===== src/rtl/instr_sram_pkg.sv =====
// Shared types for the instruction SRAM port: in-flight slot kinds and
// the response record carried through the response FIFO.
package instr_sram_pkg;

  typedef enum logic [1:0] {
    IF_NONE,
    IF_READ,
    IF_WRITE,
    IF_ERR
  } inflight_kind_e;

  typedef struct packed {
    logic [31:0] rdata;
    logic        err;
  } rsp_t;

  // Byte address bits below the word index.
  localparam int WORD_OFFSET = 2;

endpackage


===== src/rtl/instr_sram_rsp_fifo.sv =====
// Small show-ahead response FIFO; the head entry is visible whenever count is non-zero.
module instr_sram_rsp_fifo
  import instr_sram_pkg::*;
#(
  parameter int RSP_DEPTH = 2,
  parameter int PW        = (RSP_DEPTH > 1) ? $clog2(RSP_DEPTH) : 1,
  parameter int CW        = $clog2(RSP_DEPTH + 1)
) (
  input  logic          clock,
  input  logic          reset,
  input  logic          push,
  input  rsp_t          push_data,
  input  logic          pop,
  output rsp_t          head,
  output logic          valid,
  output logic [CW-1:0] count
);

  logic [PW-1:0] wr_ptr_q, wr_ptr_d;
  logic [PW-1:0] rd_ptr_q, rd_ptr_d;
  logic [CW-1:0] count_q, count_d;
  rsp_t          mem_q [RSP_DEPTH];

  always_comb begin
    wr_ptr_d = wr_ptr_q;
    rd_ptr_d = rd_ptr_q;
    count_d  = count_q;
    if (push) begin
      wr_ptr_d = (wr_ptr_q == PW'(RSP_DEPTH - 1)) ? '0 : wr_ptr_q + PW'(1);
    end
    if (pop) begin
      rd_ptr_d = (rd_ptr_q == PW'(RSP_DEPTH - 1)) ? '0 : rd_ptr_q + PW'(1);
    end
    // A push into a full FIFO is only ever issued alongside a pop.
    case ({push, pop})
      2'b10:   count_d = count_q + CW'(1);
      2'b01:   count_d = count_q - CW'(1);
      default: count_d = count_q;
    endcase
  end

  always_ff @(posedge clock or posedge reset) begin
    if (reset) begin
      wr_ptr_q <= '0;
      rd_ptr_q <= '0;
      count_q  <= '0;
    end else begin
      wr_ptr_q <= wr_ptr_d;
      rd_ptr_q <= rd_ptr_d;
      count_q  <= count_d;
    end
  end

  always_ff @(posedge clock) begin
    if (push) begin
      mem_q[wr_ptr_q] <= push_data;
    end
  end

  assign head  = mem_q[rd_ptr_q];
  assign valid = (count_q != '0);
  assign count = count_q;

endmodule


===== src/rtl/instr_sram_port.sv =====
// Request/response front end for the dual-port instruction SRAM macro:
// address checks, macro drive, one-entry in-flight slot and response credits.
module instr_sram_port
  import instr_sram_pkg::*;
#(
  parameter int ADDR_WIDTH = 11,
  parameter int DATA_WIDTH = 32,
  parameter int NUM_WMASKS = 4,
  parameter int RSP_DEPTH  = 2
) (
  input  logic                  clock,
  input  logic                  reset,
  input  logic                  req_valid,
  output logic                  req_ready,
  input  logic [31:0]           req_addr,
  input  logic                  req_we,
  input  logic [31:0]           req_wdata,
  input  logic [NUM_WMASKS-1:0] req_wmask,
  output logic                  rsp_valid,
  input  logic                  rsp_ready,
  output logic [31:0]           rsp_rdata,
  output logic                  rsp_err,
  output logic                  csb0,
  output logic                  web0,
  output logic [NUM_WMASKS-1:0] wmask0,
  output logic [ADDR_WIDTH-1:0] addr0,
  output logic [DATA_WIDTH-1:0] din0,
  output logic                  csb1,
  output logic [ADDR_WIDTH-1:0] addr1,
  input  logic [DATA_WIDTH-1:0] dout1
);

  localparam int CW = $clog2(RSP_DEPTH + 1);

  inflight_kind_e        inflight_q, inflight_d;
  logic [ADDR_WIDTH-1:0] word_addr;
  logic                  addr_err;
  logic                  fire;
  logic                  rsp_pop;
  logic                  push;
  rsp_t                  push_data;
  rsp_t                  fifo_head;
  logic                  fifo_valid;
  logic [CW-1:0]         fifo_count;
  logic [CW:0]           used;

  assign word_addr = req_addr[ADDR_WIDTH+1:WORD_OFFSET];
  assign addr_err  = (req_addr[WORD_OFFSET-1:0] != '0) || (req_addr[31:ADDR_WIDTH+2] != '0);

  // Credits count the in-flight slot so a full FIFO can never be overrun.
  assign used      = (CW+1)'(fifo_count) + (CW+1)'(inflight_q != IF_NONE) - (CW+1)'(rsp_pop);
  assign req_ready = !reset && (used < (CW+1)'(RSP_DEPTH));
  assign fire      = req_valid && req_ready;

  always_comb begin
    csb0       = 1'b1;
    web0       = 1'b1;
    wmask0     = '0;
    addr0      = '0;
    din0       = '0;
    csb1       = 1'b1;
    addr1      = '0;
    inflight_d = IF_NONE;
    if (fire) begin
      if (addr_err) begin
        inflight_d = IF_ERR;
      end else if (req_we) begin
        csb0       = 1'b0;
        web0       = 1'b0;
        wmask0     = req_wmask;
        addr0      = word_addr;
        din0       = req_wdata;
        inflight_d = IF_WRITE;
      end else begin
        csb1       = 1'b0;
        addr1      = word_addr;
        inflight_d = IF_READ;
      end
    end
  end

  always_ff @(posedge clock or posedge reset) begin
    if (reset) begin
      inflight_q <= IF_NONE;
    end else begin
      inflight_q <= inflight_d;
    end
  end

  always_comb begin
    push_data = '0;
    case (inflight_q)
      IF_READ:  push_data.rdata = dout1;
      IF_ERR:   push_data.err   = 1'b1;
      default:  push_data       = '0;
    endcase
  end

  assign push    = (inflight_q != IF_NONE);
  assign rsp_pop = rsp_valid && rsp_ready;

  instr_sram_rsp_fifo #(
    .RSP_DEPTH (RSP_DEPTH)
  ) u_rsp_fifo (
    .clock     (clock),
    .reset     (reset),
    .push      (push),
    .push_data (push_data),
    .pop       (rsp_pop),
    .head      (fifo_head),
    .valid     (fifo_valid),
    .count     (fifo_count)
  );

  // Gate the head so stale storage never shows on the bus while empty.
  assign rsp_valid = fifo_valid;
  assign rsp_rdata = fifo_valid ? fifo_head.rdata : '0;
  assign rsp_err   = fifo_valid ? fifo_head.err : 1'b0;

endmodule

===== config.mk =====
export PLATFORM = ihp-sg13g2
export DESIGN_NAME = instr_sram_port
export DESIGN_NICKNAME = d
export VERILOG_FILES = /design/src/rtl/instr_sram_pkg.sv /design/src/rtl/instr_sram_rsp_fifo.sv /design/src/rtl/instr_sram_port.sv
export SDC_FILE = /design/constraint.sdc
export NUM_CORES = 1
export LEC_CHECK = 0
export CAP_MARGIN = 15
export CORE_ASPECT_RATIO = 1.1
export CORE_MARGIN = 35
export CORE_UTILIZATION = 40
export CTS_CLUSTER_DIAMETER = 80
export DETAILED_ROUTE_END_ITERATION = 6
export DONT_BUFFER_PORTS = 1
export REMOVE_ABC_BUFFERS = 1
export SKIP_LAST_GASP = 1
export SYNTH_ARGS = -nofsm -noshare
export SYNTH_HDL_FRONTEND = slang
export SYNTH_HIERARCHICAL = 1
export SYNTH_SLANG_ARGS = --single-unit

===== constraint.sdc =====
create_clock -name clock -period 2.7 [get_ports clock]
set_clock_uncertainty 0.15 [all_clocks]
set_input_delay 0.27 -clock clock [delete_from_list [all_inputs] [get_ports clock]]
set_output_delay 0.27 -clock clock [all_outputs]
set_load 0.005 [all_outputs]

# After elaboration in Yosys (flattened, before gate mapping)
# Memory sizes are Yosys's and may differ from the RTL's.
# Cells that the tools add are included.
# totals
romBits,0
n_memories,1
ramBits,66
regBits,6
word_cells,56
latch_bits,0
# memory_table
memory,depth,word_bits,read_ports,rd_clocked_by_memory_dff,write_ports,line,source
u_rsp_fifo.mem_q,2,33,1,0,1,instr_sram_rsp_fifo.sv:22,rsp_t mem_q [RSP_DEPTH];
# classes
n_bitwise,0
n_mux,30
order_cmp,1
n_reduce_logical,10
addsub,6
n_shift,0
n_mul,0
n_eq_ne,4
n_div,0
# op_table
cell,n
$mux 32,5
$mux 11,6
$reduce_bool 19->1,1
$mux 1,12
$mux 4,3
$reduce_bool 2->1,4
$mux 2,3
$eq 2x1->1 const B,2
$eq 2x2->1 const B,2
$pmux 2 s2,1
$add 2x1->3,1
$logic_and 1x1->1,3
$lt 3x2->1 const B,1
$sub 3x1->3,1
$add 1x1->1 const B,2
$add 2x1->2 const B,1
$sub 2x1->2 const B,1
$logic_not 1->1,1
$logic_or 1x1->1,1

# Longest topological paths before layout
# Gate-level depths: netlist of the first run.
# logic_depth
word_depth,7
mapped_depth,10

# Cells and area by module
# The synthesis of the first run kept the hierarchy.
# modules_own_cells
mod,area_each_um2,n_inst,cells_each
instr_sram_rsp_fifo,5662.7,1,193
instr_sram_port,1974.1,1,185

# Least setup slack after synthesis of the first run
# Ideal clock, no wire load.
# synth_timing
kind,register to output
start,reg u_rsp_fifo.count_q[0] (netlist: u_rsp_fifo/count[0])
end,out web0
setup_slack_ns,1.010
stages_incl_launch_ff,11
arrival_time_ns,1.270
n_path_buf,4
path_cell_list,dfrbpq_1 or2_1 buf_2 nand2_1 inv_1 o21ai_1 a221oi_1 buf_1 buf_2 nand2_1 buf_1
# synth_between
elab_chain_cells,7
elab_cells_between_ends,8
cone_classes,add/sub (2); order compare (1); mux (1); reduce/logical (4)
# synth_lines
item,line,source
"start, declared",instr_sram_rsp_fifo.sv:21,"logic [CW-1:0] count_q, count_d;"
"start signal, assigned",instr_sram_rsp_fifo.sv:50,count_q <= count_d;
$reduce_bool 2->1,instr_sram_rsp_fifo.sv:61,assign valid = (count_q != '0);
named net rsp_valid,instr_sram_port.sv:19,"output logic rsp_valid,"
$logic_and 1x1->1,instr_sram_port.sv:100,assign rsp_pop = rsp_valid && rsp_ready;
named net rsp_pop,instr_sram_port.sv:39,logic rsp_pop;
$sub 3x1->3,instr_sram_port.sv:51,assign used = (CW+1)'(fifo_count) + (CW+1)'(inflight_q != IF_NONE) - (CW+1)'(rsp_pop);
$lt 3x2->1,instr_sram_port.sv:52,assign req_ready = !reset && (used < (CW+1)'(RSP_DEPTH));
$logic_and 1x1->1,instr_sram_port.sv:52,
$logic_and 1x1->1,instr_sram_port.sv:53,assign fire = req_valid && req_ready;
$mux 1,-,
"end, declared",instr_sram_port.sv:24,"output logic web0,"
# The timed path passes the listed nets, and every way through them passes these cells.

# Final worst setup path of the first run
# layout_timing
start,reg u_rsp_fifo.count_q[0] (netlist: u_rsp_fifo/count[0])
end,out din0[26]
# layout_between
elab_chain_cells,7
elab_cells_between_ends,8
cone_classes,add/sub (2); order compare (1); mux (1); reduce/logical (4)
# layout_lines
item,line,source
$reduce_bool 2->1,instr_sram_rsp_fifo.sv:61,
$logic_and 1x1->1,instr_sram_port.sv:100,
named net rsp_pop,instr_sram_port.sv:39,
$sub 3x1->3,instr_sram_port.sv:51,
$lt 3x2->1,instr_sram_port.sv:52,
$logic_and 1x1->1,instr_sram_port.sv:52,
$logic_and 1x1->1,instr_sram_port.sv:53,
$mux 32,instr_sram_port.sv:64,if (fire) begin
"end, declared",instr_sram_port.sv:27,"output logic [DATA_WIDTH-1:0] din0,"
# The timed path passes the listed nets, and every way through them passes these cells.

==> results of run 1 <==
-- kinds of logic (layout without fill, tap and decap cells) --
kind of cell,after synthesis,after routing,share of synthesized area (%)
other,1,66,0.0950
DFF,72,72,46.2
buffers and inverters,38,78,6.75
AOI/OAI and AO/OA,7,7,0.903
xor gates and xnor gates,5,5,0.950
muxes,99,99,23.6
and+or+nand+nor,156,156,21.5
-- per-layer routing --
metal | part of all wire [%] | track usage [%] | vias up
Metal2 | 40 | 10.8 | 1272
Metal3 | 58 | 12.1 | 75
Metal5 | 0 | 0 | -
Metal4 | 2.0 | 0.285 | 0
Metal1 | - | - | 1506
-- layout by cell type (no fill, tap or decap) --
cell type,count
tiehi,66
buf_2,5
or2_1,2
and2_1,67
mux2_1,96
xor2_1,3
nand3_1,3
and3_1,58
dfrbpq_1,72
nand4_1,2
nor2_1,5
a221oi_1,1
nand2_1,5
dlygate4sd3_1,4
nor2b_1,2
buf_16,16
nand2b_1,1
nor4_1,4
inv_1,14
xnor2_1,2
o21ai_1,3
nor2b_2,1
buf_1,38
buf_8,1
mux2_2,3
nor4_2,1
a21oi_1,3
nor3_1,2
nand2_2,1
nand3b_1,2
-- sequential cells by signal, summed over array words and instances, names as in the netlist --
name,flops
u_rsp_fifo/mem_q,66
u_rsp_fifo/count,2
u_rsp_fifo/rd_ptr_q,1
inflight_q,2
u_rsp_fifo/wr_ptr_q,1
-- path summary, 6_finish.rpt --
kind                                      from                  end  slack, ns  cells after the start
min in group clock                   req_valid        inflight_q[1]       0.03                      3
hold / removal                           reset        inflight_q[0]       0.02                      1
hold reg to reg            u_rsp_fifo/wr_ptr_q  u_rsp_fifo/wr_ptr_q       0.16                      1
setup reg to reg           u_rsp_fifo/count[0]        inflight_q[0]       0.93                      7
setup / recovery           u_rsp_fifo/count[0]             din0[26]       0.37                      9
max in group asynchronous                reset  u_rsp_fifo/wr_ptr_q       2.34                      1
-- worst register-to-register path, stage delays in order, from the launching register on --
cell	delay (ns)
dfrbpq_1	0.25
or2_1	0.20
buf_1	0.22
nand3b_1	0.13
nand3_1	0.07
nand4_1	0.16
a21oi_1	0.09
dlygate4sd3_1	0.38
-- report_power, final --
part           switching [W]  internal [W]  total (W)
Sequential          0.000142       0.00200    0.00214
Clock               0.000365      0.000894    0.00126
Combinational       0.000555      0.000667    0.00122
Total                0.00106       0.00356    0.00463
-- stage by stage --
step	cells	power (W)	utilization [%]	setup WS [ns]	hold slack, ns
after floorplan	411	0.00304	-	-0.558	0.135
after global placement	452	0.00335	43.1	0.615	0.146
after detailed placement	452	0.00338	43.1	0.494	0.152
after CTS	480	0.00467	47.7	0.170	0.00966
after global routing	483	0.00484	47.9	0.221	0.00813
final	483	0.00463	47.9	0.367	0.0188
-- area by class of cell --
class	count	area, um^2
Clock buffer	17	749
Clock inverter	8	43.5
Fill cell	1028	9590
Inverter	6	32.7
Multi-Input combinational cell	267	3590
Sequential cell	72	3530
Tie cell	66	479
Timing Repair Buffer	47	386
-- repair_timing --
action                                 CTS  global route
setup buffers                            0             2
endpoints found under the hold margin    2             1
setup endpoints to repair                0            10
hold buffers                             3             1
resized for setup                        0             0
==> results.json, run 1 <==
{
  "hold_viol": 0,
  "path_cells": "or2_1, nand2_1, inv_1, o21ai_1, a221oi_1, buf_2, buf_1, buf_1, and3_1",
  "grt_pass1_vias": 3093,
  "grt_pass1_wl_um": 26500,
  "drive_gt1_share_pct": 5.80,
  "fmax_mhz": 429,
  "rows": 37,
  "gp_congestion": 0.712,
  "dr.first_iter.drc_count": 126,
  "critical-path-top-cell-by-count": "buf_1",
  "die-area_mm2": 0.0434,
  "drtPass1Iterations": 5,
  "synth.most_common_cell": "mux2_1",
  "antenna_cells": 0,
  "grt_overflow": 0,
  "clock-sinks": 72,
  "drv_fanout": 1,
  "slowest_stage": "dfrbpq_1",
  "dpl_cell_area_mm2": 0.00793,
  "synthTopCellsByArea": "dfrbpq_1 46%, mux2_1 23%, and3_1 9.6%",
  "clk_path_buf_depth": 2,
  "fin_area_mm2": 0.00881,
  "max-vdd-ir-drop_mv": 5.46,
  "ys_seq_area_share_pct": 46.2,
  "setup_viol": 0,
  "htree_levels": 4,
  "numPortBuffers": 0,
  "synth.distinct_cells": 30,
  "drv_cap": 0,
  "antenna_found_initial": 0,
  "critical_path_class": "flop to output pin",
  "vias": 2853,
  "antenna_left": 0,
  "die_w_um": 202,
  "failed_checks": "max-fanout violations",
  "core-area_mm2": 0.0184,
  "tap_cells": 0,
  "place_hpwl_um": 16400,
  "slowest_delay_ns": 0.25,
  "vias_per_cell": 5.91,
  "synth_area_per_cell_um2": 20.2,
  "p_leak_nw": 655,
  "cp.arrival_ns": 1.91,
  "ios": 201,
  "syn_area_mm2": 0.00764,
  "wl_per_cell_um": 40.0,
  "clock_latency_ns": 0.29,
  "hold_path_class": "input pin to async pin",
  "final.setup.tns_ns": 0,
  "cp_num_buf_inv": 4,
  "wl_metal2_um": 7700,
  "yosysWarnings": 4,
  "wl_metal3_um": 11200,
  "initial_core_util_pct": 41.5,
  "netlist_instances": 378,
  "worst_pin_slew_ns": 0.333,
  "wl_metal4_um": 392,
  "track_usage_pct": 5.85,
  "slew_viol_final": 0,
  "yosysTopAreaCell": "dfrbpq_1",
  "drc": 0,
  "critPathCaptureType": "output pin",
  "required_ns": 2.28,
  "synth-seq-cells": 72,
  "cts_tree": "built",
  "grt_max_degree": 17,
  "synthFlopType": "dfrbpq_1",
  "final_nets": 582,
  "numCtsBuffers": 17,
  "post-route-period-util_pct": 86.4,
  "ys_top_cells_by_count": "96 x mux2_1, 72 x dfrbpq_1, 67 x and2_1",
  "cp-start-kind": "flop",
  "outcome": "finished with violations",
  "cts_root_buf": "buf_8",
  "wl_um": 19300,
  "cp_max_fo": 8,
  "synth_top_area_share_pct": 46.2,
  "period_minus_slack_ns": 2.33,
  "clk_pin_slew_worst_paths_ns": 0.03,
  "critPathTopFamily": "buffers and inverters",
  "rsz0062_at_grt": "false",
  "relSlewSlack_pct": 86.7,
  "die_h_um": 215,
  "power.density_mw_per_mm2": 525,
  "syn_to_final_growth_pct": 15.3
}
(Power assumes the default switching activity.)
==> inputs of run 2 (changes only) <==
Settings changed: ABC_AREA from default to 1, GPL_TIMING_DRIVEN from default to 0, SKIP_CTS_REPAIR_TIMING from default to 1.
==> run 2 against run 1 <==
Effect of this change: synthesized area increased by 1.1%; wire length increased by 3.7%; maximum frequency decreased by 6.3%; power increased by 0.86%; synthesized cell count increased by 39%; hold slack got worse by 0.0031 ns; the run still ends with max-fanout violations unresolved; final area increased by 1.5%; final cell count increased by 33%; clock power about the same; core utilization increased by 0.54 points.
==> results.json, run 2 <==
{
  "period_minus_slack_ns": 2.49,
  "regMostFlops": "u_rsp_fifo/mem_q",
  "synth_area_per_cell_um2": 14.6,
  "most-common-layout-cells": "118 x nand2_1, 87 x inv_1, 72 x dfrbpq_1",
  "synth-seq-cells": 72,
  "final_nets": 739,
  "clk_path_buf_depth": 2,
  "cp.arrival_ns": 2.07,
  "filler_cell_count": 1121,
  "ios": 201,
  "hold_path_class": "input pin to flop",
  "syn_area_mm2": 0.00772,
  "slowest_delay_ns": 0.22,
  "outcome": "finished with violations",
  "r2r_slack_ns": 1.17,
  "largest_reg_flops": 66,
  "synthTopCellsByArea": "dfrbpq_1 46%, nand2_1 11%, nor2b_1 8.2%",
  "netlist_instances": 527,
  "required_ns": 2.28,
  "power.density_mw_per_mm2": 522,
  "drive_gt1_share_pct": 6.88,
  "path_cells": "nand2b_2, buf_2, buf_2, nand2_1, inv_1, nand3_1, nand2_1, nor3_2, nand2_2, buf_1, buf_1, buf_1, nor2b_1",
  "numCtsBuffers": 17,
  "power_w": 0.00467,
  "cts_tree": "built",
  "clock_latency_ns": 0.29,
  "setup_viol": 0,
  "synth.distinct_cells": 21,
  "yosysWarnings": 4,
  "crit_end": "din0[2]",
  "failed_checks": "max-fanout violations",
  "vias": 3277,
  "numPortBuffers": 0,
  "htree_levels": 4,
  "register_area_mm2": 0.00353,
  "hold_viol": 0,
  "r2r_cells": 9,
  "die_h_um": 216,
  "post-route-period-util_pct": 92.3,
  "clk_pin_slew_worst_paths_ns": 0.03,
  "drtPass1Iterations": 4,
  "rsz0062_at_grt": "false",
  "wl_per_cell_um": 31.3,
  "critPathCaptureType": "output pin",
  "drc": 0,
  "syn_to_final_growth_pct": 15.8,
  "antenna_cells": 0,
  "place_hpwl_um": 17000,
  "dr.first_iter.drc_count": 128,
  "drv_fanout": 1,
  "synthFlopType": "dfrbpq_1",
  "initial_core_util_pct": 41.8,
  "grt_max_degree": 17,
  "die_w_um": 202,
  "grt_pass1_vias": 3655,
  "utilization_pct": 48.4,
  "core-area_mm2": 0.0185,
  "drv_cap": 0,
  "synth_top_area_share_pct": 45.7,
  "ys_seq_area_share_pct": 45.7,
  "cp-start-kind": "flop",
  "vias_per_cell": 5.12,
  "clock-sinks": 72,
  "gp_congestion": 0.702,
  "placed_cells": 611,
  "yosysTopAreaCell": "dfrbpq_1",
  "worst_pin_slew_ns": 0.265,
  "fmax_mhz": 401,
  "timing.rr.start": "inflight_q[0]",
  "slowest_stage": "dfrbpq_1",
  "instances_no_fill": 640,
  "track_usage_pct": 6.06,
  "synth.most_common_cell": "nand2_1",
  "hold_path_depth": 4,
  "wl_um": 20000,
  "die-area_mm2": 0.0437,
  "rows": 37,
  "antenna_found_initial": 0,
  "cts_root_buf": "buf_8",
  "max-vdd-ir-drop_mv": 6.96,
  "antenna_left": 0,
  "ys_top_cells_by_count": "118 x nand2_1, 79 x inv_1, 72 x dfrbpq_1",
  "layout_commonest_cell": "nand2_1",
  "slew_viol_final": 0,
  "crit_start": "u_rsp_fifo/count[0]",
  "p_leak_nw": 638,
  "grt_overflow": 0,
  "critical_path_class": "flop to output pin",
  "reg2reg_to": "u_rsp_fifo/mem_q[0][9]",
  "multi_input_area_mm2": 0.00327,
  "critical-path-top-cell-by-count": "buf_1",
  "tap_cells": 0,
  "relSlewSlack_pct": 89.4,
  "cp_max_fo": 8,
  "grt_pass1_wl_um": 28400
}
==> run 2: changes by cell type after synthesis, sizes merged, moves of 3 or more <==
cell	before	now
nand2	6	120
nor2b	3	90
inv	6	79
and2	67	0
mux2	99	33
o21ai	3	66
and3	58	0
nor2	5	18
nor4	5	0
a21oi	3	0
==> run 2: area by class of cell <==
class | count | share of cell area [%]
timing repair buffer | 56 | 4.89
inverter | 79 | 4.81
clock inverter | 8 | 0.487
clock buffer | 17 | 8.38
multi-input combinational | 342 | 36.6
sequential | 72 | 39.5
tie | 66 | 5.36
==> run 2: cell families (layout without fill, tap and decap cells) <==
group,count (synthesis),count (layout),share of synthesized area (%)
other,1,66,0.0940
xor gates and xnor gates,4,4,0.752
muxes,33,33,7.76
DFF,72,72,45.7
AOI/OAI and AO/OA,66,66,7.76
buffers and inverters,112,160,11.9
and+or+nand+nor,239,239,26.0
==> run 2: power breakdown <==
group | internal, W | switching [W]
registers | 0.00209 | 0.000147
logic | 0.000508 | 0.000658
clock network | 0.000894 | 0.000364
==> run 2: worst min-delay path by stage <==
stage,from,slack [ns],to
after floorplan,u_rsp_fifo/mem_q[0][0],0.12,u_rsp_fifo/mem_q[0][0]
after global placement,u_rsp_fifo/mem_q[0][20],0.13,u_rsp_fifo/mem_q[0][20]
after detailed placement,u_rsp_fifo/mem_q[0][2],0.13,u_rsp_fifo/mem_q[0][2]
after CTS,req_we,-0.04,inflight_q[1]
after global routing,dout1[5],0.004,u_rsp_fifo/mem_q[0][6]
final,req_valid,0.02,inflight_q[0]
==> run 2: worst max-delay path, delay by kind of cell (launching register included) <==
kind          cells  cell delay, ns
buf+inv           6            0.84
flops             1            0.22
simple gates      7            0.74
==> run 2: metal layers <==
metal	wire (um)	GRT usage [%]
Metal2	8560	12.1
Metal3	11300	12.1
Metal4	181	0
Metal5	0	0
==> run 2: per-stage QoR <==
stage	instance area (um^2)	setup TNS [ns]	setup slack, ns	hold WS [ns]
after floorplan	7700	0	0.477	0.118
after global placement	7700	-12.26	-0.386	0.127
after detailed placement	8080	0	0.0698	0.131
after CTS	8870	-4.11	-0.255	-0.0366
after global routing	8940	0	0.00343	0.00354
final	8940	0	0.208	0.0157
